$ cat src/rtl/mandelbrot_scan.sv
// Raster-order pixel sequencer for the mandelbrot iteration unit.
// Latency: ISSUE 1 + WAIT_HI 1 + unit run time + EMIT (>=1) cycles per pixel.
// Backpressure: holds the pixel while pix_ready_i is low; no new start until accepted.
//
// Ports:
//   raw_clk_i, reset_i        clock, synchronous active-high reset
//   go_i                      start a frame (sampled in IDLE only)
//   r/i_start_i, r/i_step_i   Q6.10 frame origin and per-column/per-row steps
//   mb_start_o, mb_r_o, mb_i_o, mb_result_i, mb_busy_i   iteration unit handshake
//   pix_valid_o/pix_ready_i, pix_x_o, pix_y_o, pix_data_o pixel stream
//   busy_o, done_o            frame in progress, end-of-frame pulse
module mandelbrot_scan #(
  parameter int WIDTH  = 96,
  parameter int HEIGHT = 64,
  parameter int X_BITS = 7,
  parameter int Y_BITS = 6
) (
  input  logic              raw_clk_i,
  input  logic              reset_i,
  input  logic              go_i,
  input  logic [15:0]       r_start_i,
  input  logic [15:0]       i_start_i,
  input  logic [15:0]       r_step_i,
  input  logic [15:0]       i_step_i,
  output logic              mb_start_o,
  output logic [15:0]       mb_r_o,
  output logic [15:0]       mb_i_o,
  input  logic [3:0]        mb_result_i,
  input  logic              mb_busy_i,
  output logic              pix_valid_o,
  input  logic              pix_ready_i,
  output logic [X_BITS-1:0] pix_x_o,
  output logic [Y_BITS-1:0] pix_y_o,
  output logic [3:0]        pix_data_o,
  output logic              busy_o,
  output logic              done_o
);

  typedef enum logic [2:0] {
    S_IDLE, S_ISSUE, S_WAIT_HI, S_WAIT_LO, S_EMIT
  } state_t;

  localparam logic [X_BITS-1:0] X_LAST = X_BITS'(WIDTH - 1);
  localparam logic [Y_BITS-1:0] Y_LAST = Y_BITS'(HEIGHT - 1);

  state_t            state_q, state_d;
  logic [15:0]       r_start_q, r_start_d;
  logic [15:0]       r_step_q, r_step_d;
  logic [15:0]       i_step_q, i_step_d;
  logic [15:0]       cur_r_q, cur_r_d;
  logic [15:0]       cur_i_q, cur_i_d;
  logic [X_BITS-1:0] x_q, x_d;
  logic [Y_BITS-1:0] y_q, y_d;
  logic [3:0]        data_q, data_d;
  logic              done_q, done_d;

  always_ff @(posedge raw_clk_i) begin
    if (reset_i) begin
      state_q   <= S_IDLE;
      r_start_q <= '0;
      r_step_q  <= '0;
      i_step_q  <= '0;
      cur_r_q   <= '0;
      cur_i_q   <= '0;
      x_q       <= '0;
      y_q       <= '0;
      data_q    <= '0;
      done_q    <= 1'b0;
    end else begin
      state_q   <= state_d;
      r_start_q <= r_start_d;
      r_step_q  <= r_step_d;
      i_step_q  <= i_step_d;
      cur_r_q   <= cur_r_d;
      cur_i_q   <= cur_i_d;
      x_q       <= x_d;
      y_q       <= y_d;
      data_q    <= data_d;
      done_q    <= done_d;
    end
  end

  always_comb begin
    state_d     = state_q;
    r_start_d   = r_start_q;
    r_step_d    = r_step_q;
    i_step_d    = i_step_q;
    cur_r_d     = cur_r_q;
    cur_i_d     = cur_i_q;
    x_d         = x_q;
    y_d         = y_q;
    data_d      = data_q;
    done_d      = 1'b0;
    mb_start_o  = 1'b0;
    pix_valid_o = 1'b0;
    busy_o      = (state_q != S_IDLE);

    case (state_q)
      S_IDLE: begin
        // done_q marks the end-of-frame cycle; a go seen then is dropped.
        if (go_i && !done_q) begin
          r_start_d = r_start_i;
          r_step_d  = r_step_i;
          i_step_d  = i_step_i;
          cur_r_d   = r_start_i;
          cur_i_d   = i_start_i;
          x_d       = '0;
          y_d       = '0;
          state_d   = S_ISSUE;
        end
      end
      S_ISSUE: begin
        mb_start_o = 1'b1;
        state_d    = S_WAIT_HI;
      end
      S_WAIT_HI: begin
        if (mb_busy_i) state_d = S_WAIT_LO;
      end
      S_WAIT_LO: begin
        if (!mb_busy_i) begin
          data_d  = mb_result_i;
          state_d = S_EMIT;
        end
      end
      S_EMIT: begin
        pix_valid_o = 1'b1;
        if (pix_ready_i) begin
          if (x_q != X_LAST) begin
            x_d     = x_q + X_BITS'(1);
            cur_r_d = cur_r_q + r_step_q;   // wraps modulo 2^16
            state_d = S_ISSUE;
          end else if (y_q != Y_LAST) begin
            x_d     = '0;
            y_d     = y_q + Y_BITS'(1);
            cur_r_d = r_start_q;
            cur_i_d = cur_i_q + i_step_q;
            state_d = S_ISSUE;
          end else begin
            done_d  = 1'b1;
            state_d = S_IDLE;
          end
        end
      end
      default: state_d = S_IDLE;
    endcase
  end

  // Coordinates only move on a pixel accept, so they are stable for the
  // whole time the iteration unit is re-reading them.
  assign mb_r_o     = cur_r_q;
  assign mb_i_o     = cur_i_q;
  assign pix_x_o    = x_q;
  assign pix_y_o    = y_q;
  assign pix_data_o = data_q;
  assign done_o     = done_q;

endmodule

$ cat config.mk
export PLATFORM = ihp-sg13g2
export DESIGN_NAME = mandelbrot_scan
export DESIGN_NICKNAME = d
export VERILOG_FILES = /design/src/rtl/mandelbrot_scan.sv
export SDC_FILE = /design/constraint.sdc
export NUM_CORES = 1
export LEC_CHECK = 0
export BUFFER_PORTS_ARGS = -buffer_cell sg13g2_buf_4
export CAP_MARGIN = 30
export CORE_AREA = 24 24 177 180
export DETAILED_ROUTE_END_ITERATION = 8
export DIE_AREA = 0 0 201 204
export MAX_ROUTING_LAYER = Metal4
export PLACE_DENSITY = 0.81
export SYNTH_ARGS = -nofsm -noshare
export SYNTH_HDL_FRONTEND = slang
export SYNTH_SLANG_ARGS = --single-unit
$ cat constraint.sdc
create_clock -name raw_clk_i -period 1.63 [get_ports raw_clk_i]
set_input_delay 0.2445 -clock raw_clk_i [delete_from_list [all_inputs] [get_ports raw_clk_i]]
set_output_delay 0.2445 -clock raw_clk_i [all_outputs]
set_load 0.02 [all_outputs]
# --- Word-level counts from Yosys, hierarchy flattened ---
# Index checks and enable logic that the tools add are counted.
word_totals:
  reg_bits: 101
  inputBits: 73
  out_inout_bits: 53
  word_cells: 71
classes:
  add_sub_neg: 4
  n_eq_ne: 13
  mux: 30
  n_bitwise: 3
  n_reduce_logical: 11
op_table:
  columns: ["op", "count"]
  rows:
  - ["2-to-1 mux 16 bit", 8]
  - ["one-hot mux 16 bit (2 select lines)", 2]
  - ["adder 16 bit", 2]
  - ["2-to-1 mux 7 bit", 4]
  - ["2-to-1 mux 6 bit", 4]
  - ["one-hot mux 3 bit (5 select lines)", 1]
  - ["one-hot mux 7 bit (2 select lines)", 1]
  - ["2-to-1 mux 3 bit", 4]
  - ["inequality test 2 bit, second input constant", 6]
  - ["one-hot mux 6 bit (2 select lines)", 1]
  - ["AND reduction 4 bit", 2]
  - ["adder 7 x 1 -> 7 bit, second input constant", 1]
  - ["inequality test 7 bit, second input constant", 1]
  - ["adder 6 x 1 -> 6 bit, second input constant", 1]
  - ["== test 3 x 2 -> 1 bit, second input constant", 2]
  - ["inequality test 6 bit, second input constant", 1]
  - ["2-to-1 mux 1 bit", 5]
  - ["AND reduction 5 bit", 1]
  - ["AND reduction 2 bit", 2]
  - ["OR reduction 4 bit", 1]
  - ["== test 3 x 1 -> 1 bit, second input constant", 1]
  - ["== test 3 bit, second input constant", 1]
  - ["zero test 3 bit", 1]
  - ["inequality test 3 bit, second input constant", 1]
  - ["5 further kinds", 7]

# --- Logic depth before layout (Yosys ltp) ---
# Gate-level depths: netlist of the first run.
logic_depth:
  word_depth: 5
  ltp_mapped: 12

# --- Worst setup path before layout of the first run ---
# OpenSTA, ideal clock, no wires.
synth_timing:
  path_type: "flip-flop to flip-flop"
  start: "register cur_r_q[2] (netlist: mb_r_o[2])"
  end: "register cur_r_q[13] (netlist: mb_r_o[13])"
  setup_ns: 0.120
  arrival_ns: 1.748
  path_slack_ns: -0.238
  path_stages_with_launch: 13
  n_path_buf: 2
  path_cell_list: "dfrbpq_1 -> buf_16 -> nand2_1 -> a221oi_1 -> or3_1 -> a221oi_1 -> a221oi_1 -> o21ai_1 -> buf_4 -> o21ai_1 -> mux2_1 -> a21o_1 -> a21oi_2"
synth_between:
  elab_chain_cells: 4
synth_rtl:
  columns: ["item", "line", "source"]
  rows:
  - ["from (decl)", "50", "logic [15:0] cur_r_q, cur_r_d;"]
  - ["from (signal assigned)", "74", "cur_r_q <= cur_r_d;"]
  - ["adder 16 bit", "130", "cur_r_d = cur_r_q + r_step_q;"]
  - ["2-to-1 mux 16 bit", "128", "if (x_q != X_LAST) begin"]
  - ["2-to-1 mux 16 bit", "127", "if (pix_ready_i) begin"]
  - ["one-hot mux 16 bit (2 select lines)", "98", "case (state_q)"]
# Every way passes these cells. The select of a mux whose other input is x is not followed.
# A chain may end at the register's enable or synchronous reset.

# --- Worst setup path in the final report of the first run ---
layout_timing:
  start: "register r_step_q[3]"
  end: "register cur_r_q[14] (netlist: mb_r_o[14])"
layout_between:
  elab_chain_cells: 4
layout_rtl:
  columns: ["item", "line", "source"]
  rows:
  - ["from (decl)", "48", "logic [15:0] r_step_q, r_step_d;"]
  - ["from (signal assigned)", "72", "r_step_q <= r_step_d;"]
  - ["adder 16 bit", "130", null]
  - ["2-to-1 mux 16 bit", "128", null]
  - ["2-to-1 mux 16 bit", "127", null]
  - ["one-hot mux 16 bit (2 select lines)", "98", null]
# Every way passes these cells. The select of a mux whose other input is x is not followed.

==> results.md, run 1 <==
- Post-synthesis sequential area ratio: 0.414
- Final-report max-slew violation count: 0
- Most frequent cells in the layout: 154 x nand2_1, 135 x buf_1, 126 x buf_4
- Slowest CP cell: or4_1
- Synth Warn #: 1
- Worst-Skew Late Latency: 0.30 ns
- WL Metal4: 1220 um
- RSZ-0062 raised after global routing: yes
- Switching power: 0.00154 W
- Num CTS Buffers: 17
- Post-Syn Area: 0.0119 mm^2
- Critical Path Source Type: flip-flop
- Worst relative slew slack: 0.895
- Cell variety after synth: 35
- Switching Share: 0.215
- Die H: 204 um
- Setup Viol. Count Final: 12
- Largest net degree at the start of global routing: 17
- First-pass GRT wire length: 44500 um
- Final TNS setup: -1.16 ns
- Pwr Density: 444 mW/mm^2
- Clock Tree Root: buf_8
- Internal power: 0.00563 W
- Initial drt markers: 471
- Routed Metal2 length: 14900 um
- Worst Setup End Kind: flip-flop
- Failing checks: max-fanout violations, negative setup slack
- Dpl cells: 1166
- Place WS: -0.130 ns
- Tap cells: 0
- Number of global-route vias before repair: 6772
- Metal3 WL: 12500 um
- Maximum vdd ir drop: 6.68 mV
- Share of post-route cells with drive strength above 1: 0.187
- TritonCTS clock tree: done
- # port buffers: 125
- Pleak: 532 nW
- Final antenna-violating net count: 0
- Final cell count without fillers: 1216
- DP Area: 0.0150 mm^2
- Data required, critical path: 1.80 ns
- CP Cell Sequence: buf_2, nand2_2, nand3_1, or4_1, a221oi_1, a221oi_1, o21ai_1, buf_8, a21o_1, nand4_1, mux2_1, a21oi_2
- H-tree levels: 4
- Most frequent CP cell: a221oi_1
- Reg power frac: 0.519
- Hold Crit Class: in2reg
- Routed WL per cell: 23.6 um
- Grt ovf: 0
- Max frequency: 539 MHz
- Post-synthesis instance total: 862
- Endpoints failing hold: 0
- Mean Syn Cell Area: 13.9 um^2
- Yosys reg bits: 101
- Final Cell Area: 0.0161 mm^2
- Gr usage total: 0.128
- Drt pass-1 iters: 5
- Via Count: 6915
- Row count: 40
- Total Power: 0.00717 W
- Worst Path Class, Setup: reg2reg
- Status: finished with violations
- Period Utilization, post-route: 1.14
- Tightest Pin Transition: 0.262 ns
- Width of the chip: 201 um
- Core area: 0.0231 mm^2
- Placed wire-length estimate: 22500 um
- RePlAce Congestion: 0.628
- Final setup margin: -0.226 ns
- Layout overhead on the synthesized area: 35.1%
- # IOs: 126
- Clock share of power: 0.320
- Initial antenna violation count: 0
- CP max FO: 8
- Max-capacitance violation count: 0
- Crit path time final: 1.86 ns
- Commonest non-fill, non-tap cell in the layout: nand2_1
- Combinational share of power: 0.161
- Clock sink count: 101
- Arr. time, crit path: 2.03 ns
- Reg clk slew, reported paths: 0.03 ns
- Max Clock Skew: 0.00491 ns
- CTS max path bufs: 2
- Final Net Count: 1276
- Starting Density: 0.518
- DRT Wirelength: 28700 um
- DRC: 0
- Die area: 0.0410 mm^2
- Drt via density: 5.69
- Ant diodes: 0
- CP max stage delay: 0.23 ns
- Max-fanout violation count: 1
-- layout make-up --
type,count,area (um^2)
tie cells,101,733
multi-input cells,663,6280
clock buffers,21,778
clock inverters,11,59.9
flip-flops and latches,101,4980
fillers,1159,6940
inverters,30,167
repair buffers,289,3140
-- state kept, by name, summed over array words and instances, names as in the netlist --
signal,count
mb_r_o,16
pix_data_o,4
r_start_q,16
state_q,3
r_step_q,16
pix_y_o,6
i_step_q,16
pix_x_o,7
done_o,1
mb_i_o,16
-- repair_timing --
item                                    CTS  global route
setup buffers                            13             9
hold buffers                              0             0
gates resized for setup                  14            40
pin swaps                                20            35
endpoints found under the setup margin   17            35
-- metrics by stage --
| step | util | hold WS [ns] |
|---|---|---|
| floorplan | - | 0.277 |
| CTS | 0.691 | 0.0837 |
| global route | 0.699 | 0.0913 |
| global placement | 0.649 | 0.287 |
| detailed placement | 0.649 | 0.293 |
| finish | 0.699 | 0.115 |
-- synthesized netlist by cell type, drive strengths merged --
master / n / area [um^2]
and3: 1 / 12.7
buf: 67 / 697
nor3: 37 / 336
xnor2: 21 / 305
or2: 3 / 27.2
nor4: 7 / 87.1
dfrbpq: 101 / 4950
a21oi: 109 / 1000
xor2: 14 / 203
a21o: 21 / 267
nor2: 88 / 646
nand3b: 6 / 76.2
nand4: 10 / 109
nand3: 29 / 263
or3: 5 / 63.5
nand2b: 13 / 118
nor2b: 2 / 18.1
inv: 30 / 165
and2: 20 / 181
mux2: 7 / 127
a221oi: 12 / 174
a22oi: 26 / 282
tiehi: 1 / 7.26
nand2: 159 / 1160
o21ai: 71 / 644
or4: 2 / 29.0
-- critical path, delay by kind of cell (launching register included) --
kind | cells | cell delay (ns)
simple gates | 4 | 0.48
flops | 1 | 0.19
compound gates | 5 | 0.68
mux | 1 | 0.17
buf+inv | 2 | 0.20
-- path summary, 6_finish.rpt --
kind           startpoint            to  slack, ns  cells past startpoint
max           r_step_q[3]    mb_r_o[14]      -0.23                     12
min           i_step_i[7]   i_step_q[7]       0.11                      3
max reg2reg   r_step_q[3]    mb_r_o[14]      -0.23                     12
min reg2reg  r_start_q[6]  r_start_q[6]       0.30                      2
-- routing by layer --
layer / up-vias / part of all wire / track usage
Metal5: - / 0 / -
Metal4: 0 / 0.043 / 0.000640
Metal3: 223 / 0.44 / 0.145
Metal2: 3071 / 0.52 / 0.236
Metal1: 3621 / - / -
-- cells by family after synthesis --
family	share of synthesized area
compound gates	0.198
xor+xnor	0.0425
buf+inv	0.0721
flops	0.414
mux	0.0106
other cells	0.000607
simple gates	0.262
-- power groups by stage --
stage | logic [W] | clock network, W | registers, W
6_report | 0.00115 | 0.00229 | 0.00372
5_1_grt | 0.00127 | 0.00242 | 0.00374
4_1_cts | 0.00112 | 0.00233 | 0.00371
3_5_place_dp | 0.00111 | 0 | 0.00374
3_3_place_gp | 0.00109 | 0 | 0.00374
2_1_floorplan | 0.000627 | 0 | 0.00376
(Power assumes the default switching activity.)
==> run 2: changes to the inputs <==
--- a/config.mk
+++ b/config.mk
@@ -7,9 +7,11 @@
 export LEC_CHECK = 0
 export BUFFER_PORTS_ARGS = -buffer_cell sg13g2_buf_4
 export CAP_MARGIN = 30
-export CORE_AREA = 24 24 177 180
+export CELL_PAD_IN_SITES_DETAIL_PLACEMENT = 0
+export CELL_PAD_IN_SITES_GLOBAL_PLACEMENT = 1
+export CORE_AREA = 24 24 198 201
 export DETAILED_ROUTE_END_ITERATION = 8
-export DIE_AREA = 0 0 201 204
+export DIE_AREA = 0 0 222 225
 export MAX_ROUTING_LAYER = Metal4
 export PLACE_DENSITY = 0.81
 export SYNTH_ARGS = -nofsm -noshare
==> run 2 against run 1 <==
The run still ends with max-fanout violations, negative setup slack unresolved. Highest routed layer unchanged. Total power about the same. Largest power group unchanged. Critical path depth up 2. Count of clock-buffer cells in the layout down 1. Non-clock buffer count up 34. Critical path type unchanged.
==> results.md, run 2 (synthesized netlist as in run 1, its figures left out) <==
- Layout overhead on the synthesized area: 37.0%
- Hold Crit Class: in2reg
- Metal3 WL: 12600 um
- Failing checks: max-fanout violations, negative setup slack
- Grt ovf: 0
- Arr. time, crit path: 2.03 ns
- Gr usage total: 0.108
- Number of global-route vias before repair: 7030
- Placed wire-length estimate: 23200 um
- Routed Metal2 length: 16300 um
- Maximum vdd ir drop: 8.37 mV
- Pwr Density: 438 mW/mm^2
- Share of post-route cells with drive strength above 1: 0.181
- Die H: 225 um
- Core area: 0.0302 mm^2
- Largest net degree at the start of global routing: 17
- Final setup margin: -0.209 ns
- RSZ-0062 raised after global routing: yes
- Period Utilization, post-route: 1.13
- Clock sink count: 101
- Num CTS Buffers: 17
- Initial drt markers: 295
- Worst relative slew slack: 0.900
- DRC: 0
- Final Cell Area: 0.0164 mm^2
- CTS max path bufs: 2
- Max-fanout violation count: 1
- Final-report max-slew violation count: 0
- # IOs: 126
- Width of the chip: 222 um
- Fillers: 1812
- Endpoints failing hold: 0
- Pleak: 945 nW
- Routed WL per cell: 23.6 um
- # port buffers: 125
- WL Metal4: 565 um
- R2R Setup Slk: -0.21 ns
- RePlAce Congestion: 0.610
- Worst Path Class, Setup: reg2reg
- Initial antenna violation count: 0
- Crit path time final: 1.84 ns
- Ant diodes: 0
- Hold slack: 0.104 ns
- Row count: 46
- Die area: 0.0500 mm^2
- Max frequency: 544 MHz
- Tap cells: 0
- Final Net Count: 1310
- Via Count: 6752
- Multi-input gate area: 0.00631 mm^2
- Register cell area after layout: 0.00498 mm^2
- DP Area: 0.0150 mm^2
- Data required, critical path: 1.82 ns
- Reg clk slew, reported paths: 0.03 ns
- Drt via density: 5.41
- Starting Density: 0.395
- Status: finished with violations
- Worst-Skew Late Latency: 0.31 ns
- Final antenna-violating net count: 0
- Max-capacitance violation count: 0
- First-pass GRT wire length: 45500 um
- Setup Viol. Count Final: 12
- Max Clock Skew: 0.0124 ns
- TritonCTS clock tree: done
- Tightest Pin Transition: 0.252 ns
- Critical Path Source Type: flip-flop
- CP max FO: 6
- Most frequent cells in the layout: 173 x buf_1, 151 x nand2_1, 129 x buf_4
- Drt pass-1 iters: 4
- Commonest non-fill, non-tap cell in the layout: buf_1
- DRT Wirelength: 29400 um
- H-tree levels: 4
- CTS hold repair buffers: 0
- Clock Tree Root: buf_8
- Worst Setup End Kind: flip-flop
==> run 2: worst paths after layout <==
kind,start,end,cells past startpoint
max,mb_r_o[1],mb_r_o[13],14
min,r_step_i[8],r_step_q[8],3
max reg2reg,mb_r_o[1],mb_r_o[13],14
min reg2reg,r_start_q[9],r_start_q[9],2
==> run 2: timing repair <==
| item | in CTS | in global routing |
|---|---|---|
| hold endpoints to repair | 0 | 0 |
| cloned | 0 | 0 |
| gates resized for setup | 16 | 39 |
| setup buffers | 26 | 22 |
| endpoints found under the setup margin | 12 | 32 |
| pin swaps | 21 | 40 |
==> run 2: per-stage QoR <==
step | power (W) | setup slack [ns] | TNS (ns) | std cells | util
global placement | 0.00483 | -0.0885 | -0.255 | 1176 | 0.497
detailed placement | 0.00484 | -0.142 | -0.540 | 1176 | 0.497
floorplan | 0.00439 | -0.118 | -0.322 | 962 | -
CTS | 0.00719 | -0.112 | -0.471 | 1233 | 0.533
finish | 0.00716 | -0.209 | -1.03 | 1249 | 0.542
global route | 0.00747 | -0.315 | -2.56 | 1249 | 0.542
==> run 2: critical path, stage by stage (launching register included) <==
cell,delay [ns]
dfrbpq_2,0.21
nand2_2,0.07
a221oi_1,0.24
or4_1,0.16
a221oi_1,0.07
buf_2,0.10
a221oi_1,0.16
o21ai_1,0.10
buf_4,0.10
buf_1,0.06
buf_1,0.07
a21o_1,0.11
mux2_1,0.11
a21o_1,0.12
a21oi_2,0.05
==> run 2: report_power, final <==
| part | switching (W) | total [W] | internal, W |
|---|---|---|---|
| Combinational | 0.000634 | 0.00113 | 0.000496 |
| Clock | 0.000790 | 0.00230 | 0.00151 |
| Sequential | 0.000121 | 0.00373 | 0.00361 |
==> run 2: routing by layer <==
metal   up-vias  part of all wire  GRT usage
Metal1     3705                 -          -
Metal2     2955              0.55      0.196
Metal3       92              0.43      0.125
Metal4        0             0.019          0
Metal5        -                 0          -
==> run 2: final cells by class <==
| class | instances | area share |
|---|---|---|
| timing repair buffer | 323 | 0.205 |
| multi-input combinational | 663 | 0.385 |
| clock buffer | 20 | 0.0471 |
| tie | 101 | 0.0448 |
| inverter | 30 | 0.0103 |
| clock inverter | 11 | 0.00366 |
| sequential | 101 | 0.304 |
==> run 3: changes to the inputs <==
--- a/config.mk
+++ b/config.mk
@@ -17,3 +17,4 @@
 export SYNTH_ARGS = -nofsm -noshare
 export SYNTH_HDL_FRONTEND = slang
 export SYNTH_SLANG_ARGS = --single-unit
+export TNS_END_PERCENT = 1
==> run 3 against run 2 <==
Sequential share of layout area increased by 0.64 points. Critical path type unchanged. The run still ends with max-fanout violations, negative setup slack unresolved. Routed wire length decreased by 3.7%. Sequential power about the same. Worst setup slack improved by 0.054 ns. Die area unchanged. Combinational power about the same. Non-clock buffer count decreased by 35. Sequential cell count unchanged. Hold slack improved by 0.0047 ns. Largest cell class unchanged. Design area decreased by 2.4%.
==> results.md, run 3 (synthesized netlist as in run 1, its figures left out) <==
- Row count: 46
- Layout overhead on the synthesized area: 33.8%
- Hold slack: 0.109 ns
- Placed wire-length estimate: 22900 um
- DRT Wirelength: 28400 um
- Initial antenna violation count: 0
- Tap cells: 0
- Clock Tree Root: buf_8
- R2R cell count: 13
- Dpl cells: 1176
- # IOs: 126
- Total Power: 0.00713 W
- WP buf/inv: 3
- Reg clk slew, reported paths: 0.03 ns
- TritonCTS clock tree: done
- Num CTS Buffers: 17
- Starting Density: 0.395
- Place WS: -0.149 ns
- Clock sink count: 101
- Initial drt markers: 263
- Final Net Count: 1275
- Status: finished with violations
- CP max stage delay: 0.23 ns
- RSZ-0062 raised after global routing: yes
- Register cell area after layout: 0.00496 mm^2
- Setup Viol. Count Final: 11
- Arr. time, crit path: 1.96 ns
- Hold Crit Class: in2reg
- Final cell count without fillers: 1215
- Drt via density: 5.46
- Critical Path Source Type: flip-flop
- Via Count: 6633
- Final antenna-violating net count: 0
- CP delay by family, top: compound AO/OA/AOI/OAI gates
- Gr usage total: 0.105
- Number of global-route vias before repair: 6840
- Grt ovf: 0
- Worst Path Class, Setup: reg2reg
- Most frequent cells in the layout: 156 x nand2_1, 137 x buf_1, 130 x buf_4
- Combinational share of power: 0.155
- Max-fanout violation count: 1
- Hold Path Depth: 3
- Worst-Skew Late Latency: 0.30 ns
- Multi-input gate area: 0.00616 mm^2
- CP Cell Sequence: nand2_1, nand3_1, or4_1, a221oi_1, buf_2, a221oi_1, o21ai_1, buf_4, buf_8, xnor2_1, a21o_1, a22oi_1, nor2_1
- Switching power: 0.00152 W
- Largest net degree at the start of global routing: 17
- Fillers: 1814
- Final setup margin: -0.155 ns
- Pwr Density: 446 mW/mm^2
- Share of post-route cells with drive strength above 1: 0.159
- Slowest CP cell: or4_1
- CTS max path bufs: 2
- Routed WL per cell: 23.3 um
- Final-report max-slew violation count: 0
- Most frequent CP cell: a221oi_1
- Ant diodes: 0
- Internal power: 0.00561 W
- Switching Share: 0.213
- Pleak: 965 nW
- Commonest non-fill, non-tap cell in the layout: nand2_1
- First-pass GRT wire length: 44100 um
- Max frequency: 560 MHz
- Final TNS setup: -0.958 ns
- Tightest Pin Transition: 0.253 ns
- Clock share of power: 0.324
- Worst relative slew slack: 0.899
- Endpoints failing hold: 0
- H-tree levels: 4
- Worst Setup End Kind: flip-flop
- DRC: 0
- Die H: 225 um
- Max Clock Skew: 0.00381 ns
- Max-capacitance violation count: 0
- Crit path time final: 1.78 ns
- RePlAce Congestion: 0.619
- Data required, critical path: 1.81 ns
- Maximum vdd ir drop: 11.8 mV
- Core area: 0.0302 mm^2
- Reg power frac: 0.521
- Width of the chip: 222 um
- Critical Path Stages: 13
- Failing checks: max-fanout violations, negative setup slack
- Drt pass-1 iters: 4
- Die area: 0.0500 mm^2
- CP max FO: 7
- # port buffers: 125
- CTS hold repair buffers: 0
- Period Utilization, post-route: 1.09
-- run 3: repair_timing --
action	in CTS	in global routing
pin swaps	10	17
setup buffers	3	4
resized for setup	7	13
endpoints found under the setup margin	14	39
-- run 3: worst min-delay path, cell delays in order --
cell     delay [ns]
buf_4          0.06
nand2_1        0.03
a21oi_1        0.05
-- run 3: area by class of cell --
| type | count | area share |
|---|---|---|
| Clock buffer | 21 | 0.0487 |
| Clock inverter | 11 | 0.00375 |
| Inverter | 30 | 0.0104 |
| Multi-Input combinational cell | 663 | 0.385 |
| Sequential cell | 101 | 0.310 |
| Tie cell | 101 | 0.0459 |
| Timing Repair Buffer | 288 | 0.195 |
-- run 3: routing by layer --
layer	wire length [um]	track usage
Metal5	0	-
Metal4	456	0
Metal3	12600	0.122
Metal2	15300	0.188
-- run 3: final timing paths --
check | startpoint | to | slack [ns]
worst min-delay path | i_step_i[9] | i_step_q[9] | 0.11
worst max register to register | r_step_q[3] | mb_r_o[12] | -0.15
worst min register to register | r_start_q[12] | r_start_q[12] | 0.29
worst max-delay path | r_step_q[3] | mb_r_o[12] | -0.15
-- run 3: power by group through the flow --
| stage | registers, W | logic [W] | clock network [W] |
|---|---|---|---|
| after floorplan | 0.00376 | 0.000624 | 0 |
| after global placement | 0.00374 | 0.00109 | 0 |
| after detailed placement | 0.00374 | 0.00110 | 0 |
| after CTS | 0.00371 | 0.00111 | 0.00237 |
| after global routing | 0.00373 | 0.00123 | 0.00247 |
| final | 0.00371 | 0.00111 | 0.00231 |
-- run 3: per-stage QoR --
step	utilization	instance area (um^2)
5_1_grt	0.529	16000
3_5_place_dp	0.497	15000
4_1_cts	0.526	15900
2_1_floorplan	-	12700
6_report	0.529	16000
3_3_place_gp	0.497	15000
